## src/rtl/ifetch_align.sv

```systemverilog
// Instruction fetch front end: word fetch from a registered imem,
// halfword queue, and RV32C/RV32I realignment toward decode.
module ifetch_align #(
    parameter int          ADDR_WIDTH = 9,
    parameter int          DATA_WIDTH = 32,
    parameter logic [31:0] RESET_PC   = 32'h0000_0000
) (
    input  logic                  clk,
    input  logic                  rst_n,
    output logic [ADDR_WIDTH-1:0] imem_addr,
    input  logic [DATA_WIDTH-1:0] imem_dout,
    input  logic                  stall,
    input  logic                  redirect,
    input  logic [31:0]           redirect_pc,
    output logic                  instr_valid,
    output logic [31:0]           instr,
    output logic [31:0]           instr_pc,
    output logic                  instr_compressed
);

    logic [31:0]      fetch_pc;
    logic [31:0]      head_pc;
    logic             rsp_pending;
    logic             drop_low;
    logic [3:0][15:0] q;
    logic [2:0]       cnt;

    logic             head_c;
    logic [1:0]       cons;
    logic [1:0]       app;
    logic [3:0][15:0] q_c;
    logic [3:0][15:0] q_n;
    logic [2:0]       cnt_c;
    logic [3:0]       cnt_n4;
    logic             req;
    logic [31:0]      head_pc_n;
    logic [31:0]      fetch_next;
    logic [31:0]      redir_next;
    logic             unused;

    assign unused = ^{redirect_pc[0], fetch_pc[1:0]};

    // Address mux: a redirect target is requested in the same cycle.
    assign imem_addr = redirect ? redirect_pc[ADDR_WIDTH+1:2]
                                : fetch_pc[ADDR_WIDTH+1:2];

    // Decode-facing view of the queue head; never depends on imem or stall.
    always_comb begin
        head_c           = (q[0][1:0] != 2'b11);
        instr_valid      = (cnt >= 3'd2) || ((cnt == 3'd1) && head_c);
        instr_compressed = (cnt != 3'd0) && head_c;
        instr            = instr_compressed ? {16'h0000, q[0]}
                                            : {q[1], q[0]};
        instr_pc         = head_pc;
    end

    // Next queue contents: pop the consumed head, then append the response.
    always_comb begin
        cons = 2'd0;
        if (instr_valid && !stall)
            cons = instr_compressed ? 2'd1 : 2'd2;

        case (cons)
            2'd1:    q_c = {16'h0000, q[3:1]};
            2'd2:    q_c = {32'h0000_0000, q[3:2]};
            default: q_c = q;
        endcase
        cnt_c = cnt - {1'b0, cons};

        app = 2'd0;
        if (rsp_pending)
            app = drop_low ? 2'd1 : 2'd2;

        q_n = q_c;
        for (int i = 0; i < 4; i++) begin
            if (rsp_pending) begin
                if (drop_low) begin
                    if (3'(i) == cnt_c)
                        q_n[i] = imem_dout[31:16];
                end else begin
                    if (3'(i) == cnt_c)
                        q_n[i] = imem_dout[15:0];
                    else if (3'(i) == cnt_c + 3'd1)
                        q_n[i] = imem_dout[31:16];
                end
            end
        end

        cnt_n4     = {1'b0, cnt_c} + {2'b00, app};
        req        = !redirect && (cnt_n4 <= 4'd2);
        head_pc_n  = head_pc + {29'b0, cons, 1'b0};
        fetch_next = {fetch_pc[31:2], 2'b00} + 32'd4;
        redir_next = {redirect_pc[31:2], 2'b00} + 32'd4;
    end

    // Queue, PC and request-tracking state; redirect overrides everything.
    always_ff @(posedge clk or negedge rst_n) begin
        if (!rst_n) begin
            q           <= '0;
            cnt         <= 3'd0;
            head_pc     <= RESET_PC;
            fetch_pc    <= RESET_PC;
            rsp_pending <= 1'b0;
            drop_low    <= RESET_PC[1];
        end else if (redirect) begin
            cnt         <= 3'd0;
            head_pc     <= redirect_pc;
            fetch_pc    <= redir_next;
            rsp_pending <= 1'b1;
            drop_low    <= redirect_pc[1];
        end else begin
            q           <= q_n;
            cnt         <= cnt_n4[2:0];
            head_pc     <= head_pc_n;
            rsp_pending <= req;
            if (req) begin
                fetch_pc <= fetch_next;
                drop_low <= 1'b0;
            end
        end
    end

    // Requests are gated so a response always fits in the queue.
    a_no_overflow : assert property (
        @(posedge clk) disable iff (!rst_n)
        redirect || (cnt_n4 <= 4'd4)
    );

endmodule

```

## config.mk

```make
export PLATFORM = ihp-sg13g2
export DESIGN_NAME = ifetch_align
export DESIGN_NICKNAME = d
export VERILOG_FILES = /design/src/rtl/ifetch_align.sv
export SDC_FILE = /design/constraint.sdc
export NUM_CORES = 1
export LEC_CHECK = 0
export ABC_AREA = 1
export BUFFER_PORTS_ARGS = -buffer_cell sg13g2_buf_2
export CORE_AREA = 17 17 145 275
export DETAILED_ROUTE_END_ITERATION = 10
export DIE_AREA = 0 0 162 292
export GPL_TIMING_DRIVEN = 0
export PLACE_DENSITY = 0.65
export SETUP_SLACK_MARGIN = 0.02
export SLEW_MARGIN = 20
export SYNTH_ARGS = -nofsm -noshare
export SYNTH_HDL_FRONTEND = slang
export SYNTH_SLANG_ARGS = --single-unit
```

## constraint.sdc

```tcl
create_clock -name clk -period 5.9 [get_ports clk]
set_input_delay 1.18 -clock clk [delete_from_list [all_inputs] [get_ports clk]]
set_output_delay 1.18 -clock clk [all_outputs]
set_load 0.02 [all_outputs]
```

==> metrics.txt, run 1 <==
Critical path buffers and inverters=3; vias in the first global route=9468; slew at the pin with the worst max-slew slack=~0.51 ns; clock transition at the registers of the reported paths=about 0.03 ns; FP Rows=67; commonest non-fill, non-tap cell in the layout=nand2_1; Clock Latency Late Sink=~0.31 ns; Setup WS pre-CTS=approximately 1.8 ns; reg2reg path depth=18; pins over their fanout limit=1; Avg Inst Size Synth=~12 um2; status=complete, but fails checks; Max IR drop VDD=8407 uV; post-CTS setup buffer count=0; most frequent cells in the layout=201 x nand2_1, 199 x buf_1, 152 x o21ai_1; Crit path required time=6.09 ns; post-route ant nets=0; Hold Buf Count CTS=0; clk sinks=110; Filler cells=2049; Netlist cell types=25; initial antenna violation count=0; Placed Instances=about 1400; crit path launch type=primary input; WL/cell=roughly 38 um; LEAKAGE=about 1000 nW; Slew Limit Fails=0; MaxCap Viol Count=0; # setup viols final=0; setup_tns=0 ns; Crit path depth=18; placed wire-length estimate=about 44 mm; WS Path Type=primary input to flop; Resize count post-CTS=0; Worst EP arrival=about 4.0 ns; share of the yosys chip area belonging to registers=0.3729; Max FO, Critical Path=5; Syn Inst Count=1190; Port Buf Inserts=around 140; Die Wd=162 um; Routability Congestion=~0.62; diode count=0; Yosys top cell by area=dfrbpq_1; Layout Utilization=0.5309; final hold violations=0; Non-Filler Instances=roughly 1400; Fin Clk Skew=~0.01 ns; #FFs+latches synth=between 100 and 150; final worst slack=2.058 ns; first-pass GRT wire length=76.85 mm; share of layout cells above drive strength 1=0.1108; total CTS buffers=17; gr ovfl total=0; Area after DPL=~16000 um2; # H-tree levels=4; vias per inst=a little over 7; synth warn=1; Max-Slew Margin vs Limit=0.7958; # IOs=around 140; Mapped Area=about 14000 um2; fin crit period=around 3.8 ns; slowest stage cell, crit path=nand4_1; r2r setup slk=2.69 ns; post-layout net count=1512; final worst path period share=0.6511; CP max stage delay=0.38 ns; global-route usage over all layers=0.1545; Starting Density=0.4470; # DRC=0; Min-Delay Path Class=flop to flop; violated checks=max-fanout violations; fmax=~260 MHz; Syn Nets=1258; hold path cells=2; Synth top area share=0.3729; Worst Setup End Kind=flop; CTS tree=built; CTS root buf=buf_8; clk buf depth=2; Worst path top cell family by delay=simple AND/OR/NAND/NOR gates; # Taps=0; total number of vias=a little over 10000; core area=roughly 32000 um2; top cells by area, synth=dfrbpq_1 37%, nand2_1 10%, o21ai_1 9.5%, a22oi_1 6.7%, nor2_1 6.1%; die area=~47000 um2; PwrDens=263.7 nW/um2; final instance area=approximately 17000 um2; pin count of the biggest net entering global routing=17; Cell Chain, Critical Path=buf_2, inv_1, nand4_1, nand2_2, nand4_1, nor3_2, nand4_1, nor3_2, nand4_1, nor3_2, nand4_1, buf_2, nor3_2, nand3_1, nor2b_1, nand2_1, nand3_1, nand2_1; P&R area growth vs syn=18.77%; drt pass-1 iters=4; RSZ-0062 raised after global routing=false; Initial DRC Count=1087; crit-path most repeated cell=nand4_1; die height=~290 um; Total Wirelength=around 54 mm
[flip-flops by register name (all words and copies together), names as in the netlist]
register	flops
q	64
instr_pc	32
fetch_pc	9
cnt	3
drop_low	1
rsp_pending	1
[cells by family after synthesis]
family	share of synthesized area
multiplexers	0.001255
XOR/XNOR	0.01205
flip-flops	0.3729
AO/OA/AOI/OAI	0.2689
AND/OR/NAND/NOR	0.2383
buffers and inverters	0.1066
[report_power, final]
group | internal [mW] | switching, mW
registers | 1.40 | 0.139
clock network | 0.408 | 0.234
logic | 0.719 | 1.63
[area by class of cell]
type	instances	area, um2	share of cell area
Timing Repair Buffer	235	1952	0.1137
Sequential cell	110	5389	0.3139
Clock inverter	2	10.89	0.0006341
Inverter	148	805.6	0.04692
Multi-Input combinational cell	831	7526	0.4384
Buffer	101	734.8	0.04280
Clock buffer	17	749.3	0.04365
[per-stage QoR]
step | hold WS (ns) | power [mW]
final | 0.2901 | 4.527
after global routing | 0.3045 | 4.756
after CTS | 0.2930 | 4.456
after detailed placement | 0.2859 | 3.811
after global placement | 0.2799 | 3.638
after floorplan | 0.2676 | 2.868
[tightest hold or removal path: stages, from the launching register on]
cell	delay (ns)
dfrbpq_1	0.18
nand2_1	0.04
o21ai_1	0.04
[synthesized netlist by cell type]
cell type  instances
nand2_1          201
o21ai_1          152
inv_1            148
nor2_1           122
dfrbpq_1         110
buf_1            100
a22oi_1           89
a21oi_1           87
a221oi_1          44
nand3_1           34
nor3_1            21
nor2b_1           20
nand2b_1          12
a21o_1             9
nand4_1            8
xnor2_1            8
nor4_1             6
nor3_2             4
xor2_1             4
and2_1             3
nand2_2            2
nand3b_1           2
or2_1              2
buf_2              1
mux2_1             1
[per-layer routing]
layer	routed length, um	part of all wire	vias to the layer above	track usage
Metal1	-	-	4651	-
Metal2	23050	0.42	4614	0.3780
Metal3	20280	0.37	913	0.2002
Metal4	10760	0.20	53	0.06685
Metal5	222	0.0041	-	0
[worst paths after layout]
path	from	end
min in group asynchronous	rst_n	rsp_pending
worst min-delay path	fetch_pc[10]	fetch_pc[10]
worst min register to register	fetch_pc[10]	fetch_pc[10]
max in group asynchronous	rst_n	q[46]
worst max register to register	q[1]	instr_pc[31]
worst max-delay path	stall	instr_pc[31]
Note: power is estimated with default switching activity, not from simulation.
==> run 2: changes to the inputs <==
Settings changed: PLACE_DENSITY 0.65 to 0.68.
Clock period 5.9 ns to 3.1 ns, I/O delays scaled along.
==> run 2 against run 1 <==
Compared with the run above:
- the flow still finishes with violations (max-fanout violations)
- final cell count grew 0.35%
- clock skew down 0.0070 ns
- critical path depth shrank 3
- register-to-register slack lost 2.5 ns
- die area stayed put
- sequential cell count unchanged
- via count down 0.24%
- critical path type unchanged
==> metrics.txt, run 2 (synthesized netlist as in run 1, its figures left out) <==
status=complete, but fails checks; violated checks=max-fanout violations; crit path launch type=primary input; MaxCap Viol Count=0 (unchanged); Metal3 WL post-DR=19.99 mm (-1.4%); Layout Utilization=0.5330 (+0.002132); Total Wirelength=53.92 mm (-0.73%); LEAKAGE=1012 nW (+0.73%); die area=47300 um2 (unchanged); Int Pwr=4.806 mW (+90%); # Taps=0 (unchanged); FP Rows=67 (unchanged); initial antenna violation count=0 (unchanged); diode count=0 (unchanged); slew at the pin with the worst max-slew slack=0.4832 ns (-0.02893 ns); power share of the clock group=0.142 (about the same); Initial DRC Count=1114 (+2.5%); Hold Buf Count CTS=0 (unchanged); Setup WS pre-CTS=-0.4036 ns (-2.166 ns); Port Buf Inserts=136 (unchanged); die height=292 um (unchanged); crit-path most repeated cell=buf_1; slowest stage cell, crit path=buf_1; Clock Latency Late Sink=0.31 ns (about the same); vias in the first global route=9589 (+1.3%); final worst path period share=0.9556; max reg flops=64 (unchanged); core area=32340 um2 (unchanged); fmax=around 340 MHz; max layer used=Metal5; pins over their fanout limit=1 (unchanged); # DRC=0 (unchanged); final worst slack=0.1378 ns (-1.921 ns); final hold violations=0 (unchanged); DRT Metal2 WL=22.39 mm (-2.9%); first-pass GRT wire length=76.77 mm (-0.11%); RSZ-0062 raised after global routing=true; Routability Congestion=0.6046 (-2.8%); clock transition at the registers of the reported paths=0.03 ns (about the same); Critical path buffers and inverters=9 (+6); Max IR drop VDD=6775 uV (-19%); Worst EP arrival=3.14 ns (-0.89 ns); gr ovfl total=0 (unchanged); Min-Delay Path Class=flop to flop; total number of vias=10210 (-0.24%); most frequent cells in the layout=201 x nand2_1, 199 x buf_1, 152 x o21ai_1; Cell Chain, Critical Path=buf_2, inv_1, nand4_1, buf_1, buf_2, xnor2_1, nand2_1, buf_1, nor3_1, buf_1, buf_1, buf_1, buf_1, a221oi_1, a22oi_1; WS Path Type=primary input to flop; # H-tree levels=4 (unchanged); CP max stage delay=0.30 ns (-0.08 ns); # IOs=143 (unchanged); pin count of the biggest net entering global routing=17 (unchanged); Worst path top cell family by delay=buffers and inverters; Slew Limit Fails=0 (unchanged); # setup viols final=0 (unchanged); Net Sw Power=3.791 mW (+89%); Sequential Power Share=0.339 (about the same); Worst Setup End Kind=flop; Combinational Power Share=0.519 (about the same); total CTS buffers=17 (unchanged); commonest non-fill, non-tap cell in the layout=nand2_1; global-route usage over all layers=0.1527 (-0.001819); Sw Share=0.4409 (-0.001332); WHS=0.2918 ns (+0.001770 ns); PwrDens=498.9 nW/um2 (+89%); setup_tns=0 ns (unchanged); P&R area growth vs syn=19.24%; drt pass-1 iters=5 (+1); placed wire-length estimate=43.19 mm (-1.8%); vias per inst=7.043 (-0.59%); fin crit period=2.962 ns; clk buf depth=2 (unchanged); Die Wd=162 um (unchanged); Crit path required time=3.27 ns (-2.82 ns); Max FO, Critical Path=8 (+3); largest reg by FF count=q; Metal4 WL=11.20 mm (+4.1%); Max-Slew Margin vs Limit=0.8073 (+0.01154); Starting Density=0.4470 (unchanged); post-layout net count=1517 (+0.33%); Fin Clk Skew=0.003046 ns (-0.006957 ns); clk sinks=110 (unchanged); CTS root buf=buf_8; CTS tree=built; WL/cell=37.21 um (-1.1%); post-route ant nets=0 (unchanged); share of layout cells above drive strength 1=0.1153 (+0.004449)
run 2: changes by cell type in the layout (fill, tap and decap cells not counted):
cell,delta
inv_1,-1
buf_2,+2
inv_2,+1
buf_4,+3
a21oi_1,-1
a21oi_2,+1
run 2: area by class of cell:
class / instances / area [um2]
plain buffers: 101 / 734.8
multi-input cells: 831 / 7532
repair buffers: 240 / 2014
clock inverters: 2 / 10.89
clock buffers: 17 / 749.3
fillers: 1997 / 15100
flip-flops and latches: 110 / 5389
inverters: 148 / 807.4
run 2: worst register-to-register path, stage by stage (launching register included):
cell and delay [ns]:
dfrbpq_1 0.23, nand2_2 0.12, inv_1 0.06, nand4_1 0.16, buf_1 0.16, buf_2 0.19, xnor2_1 0.17, nand2_1 0.08
buf_1 0.22, nor3_1 0.21, buf_1 0.21, buf_1 0.30, buf_1 0.16, buf_1 0.25, a221oi_1 0.16, a22oi_1 0.10
run 2: layer usage:
metal / vias up / global-route usage
Metal5: - / 0.0005283
Metal4: 64 / 0.07263
Metal3: 923 / 0.1977
Metal2: 4577 / 0.3664
Metal1: 4642 / -
run 2: power by group through the flow:
stage                     clock, mW  sequential [mW]  combinational (mW)
after floorplan                   0             2.86                2.60
after global placement            0             2.93                3.98
after detailed placement          0             2.93                4.28
after CTS                      1.23             2.91                4.29
after global routing           1.28             2.96                4.79
final                          1.22             2.92                4.46
run 2: final timing paths:
check                              from  slack (ns)           end  cells after the start
max                               stall        0.14         q[22]                     15
min                        fetch_pc[10]        0.29  fetch_pc[10]                      2
max reg2reg                        q[1]        0.18         q[22]                     15
min reg2reg                fetch_pc[10]        0.29  fetch_pc[10]                      2
max in group asynchronous         rst_n        1.62  instr_pc[20]                      5
min in group asynchronous         rst_n        0.89          q[1]                      3
run 2: what timing repair did:
item                       in CTS  in global routing
setup endpoints to repair       3                 47
setup buffers                   2                  4
pin swaps                       1                  3
gates resized for setup         0                  4
run 2: stage by stage:
stage / cells / cell area (um2) / power (mW)
4_1_cts: 1445 / 17180 / 8.437
6_report: 1449 / 17240 / 8.599
3_5_place_dp: 1424 / 16400 / 7.206
3_3_place_gp: 1326 / 15690 / 6.903
2_1_floorplan: 1190 / 14460 / 5.459
5_1_grt: 1449 / 17240 / 9.034
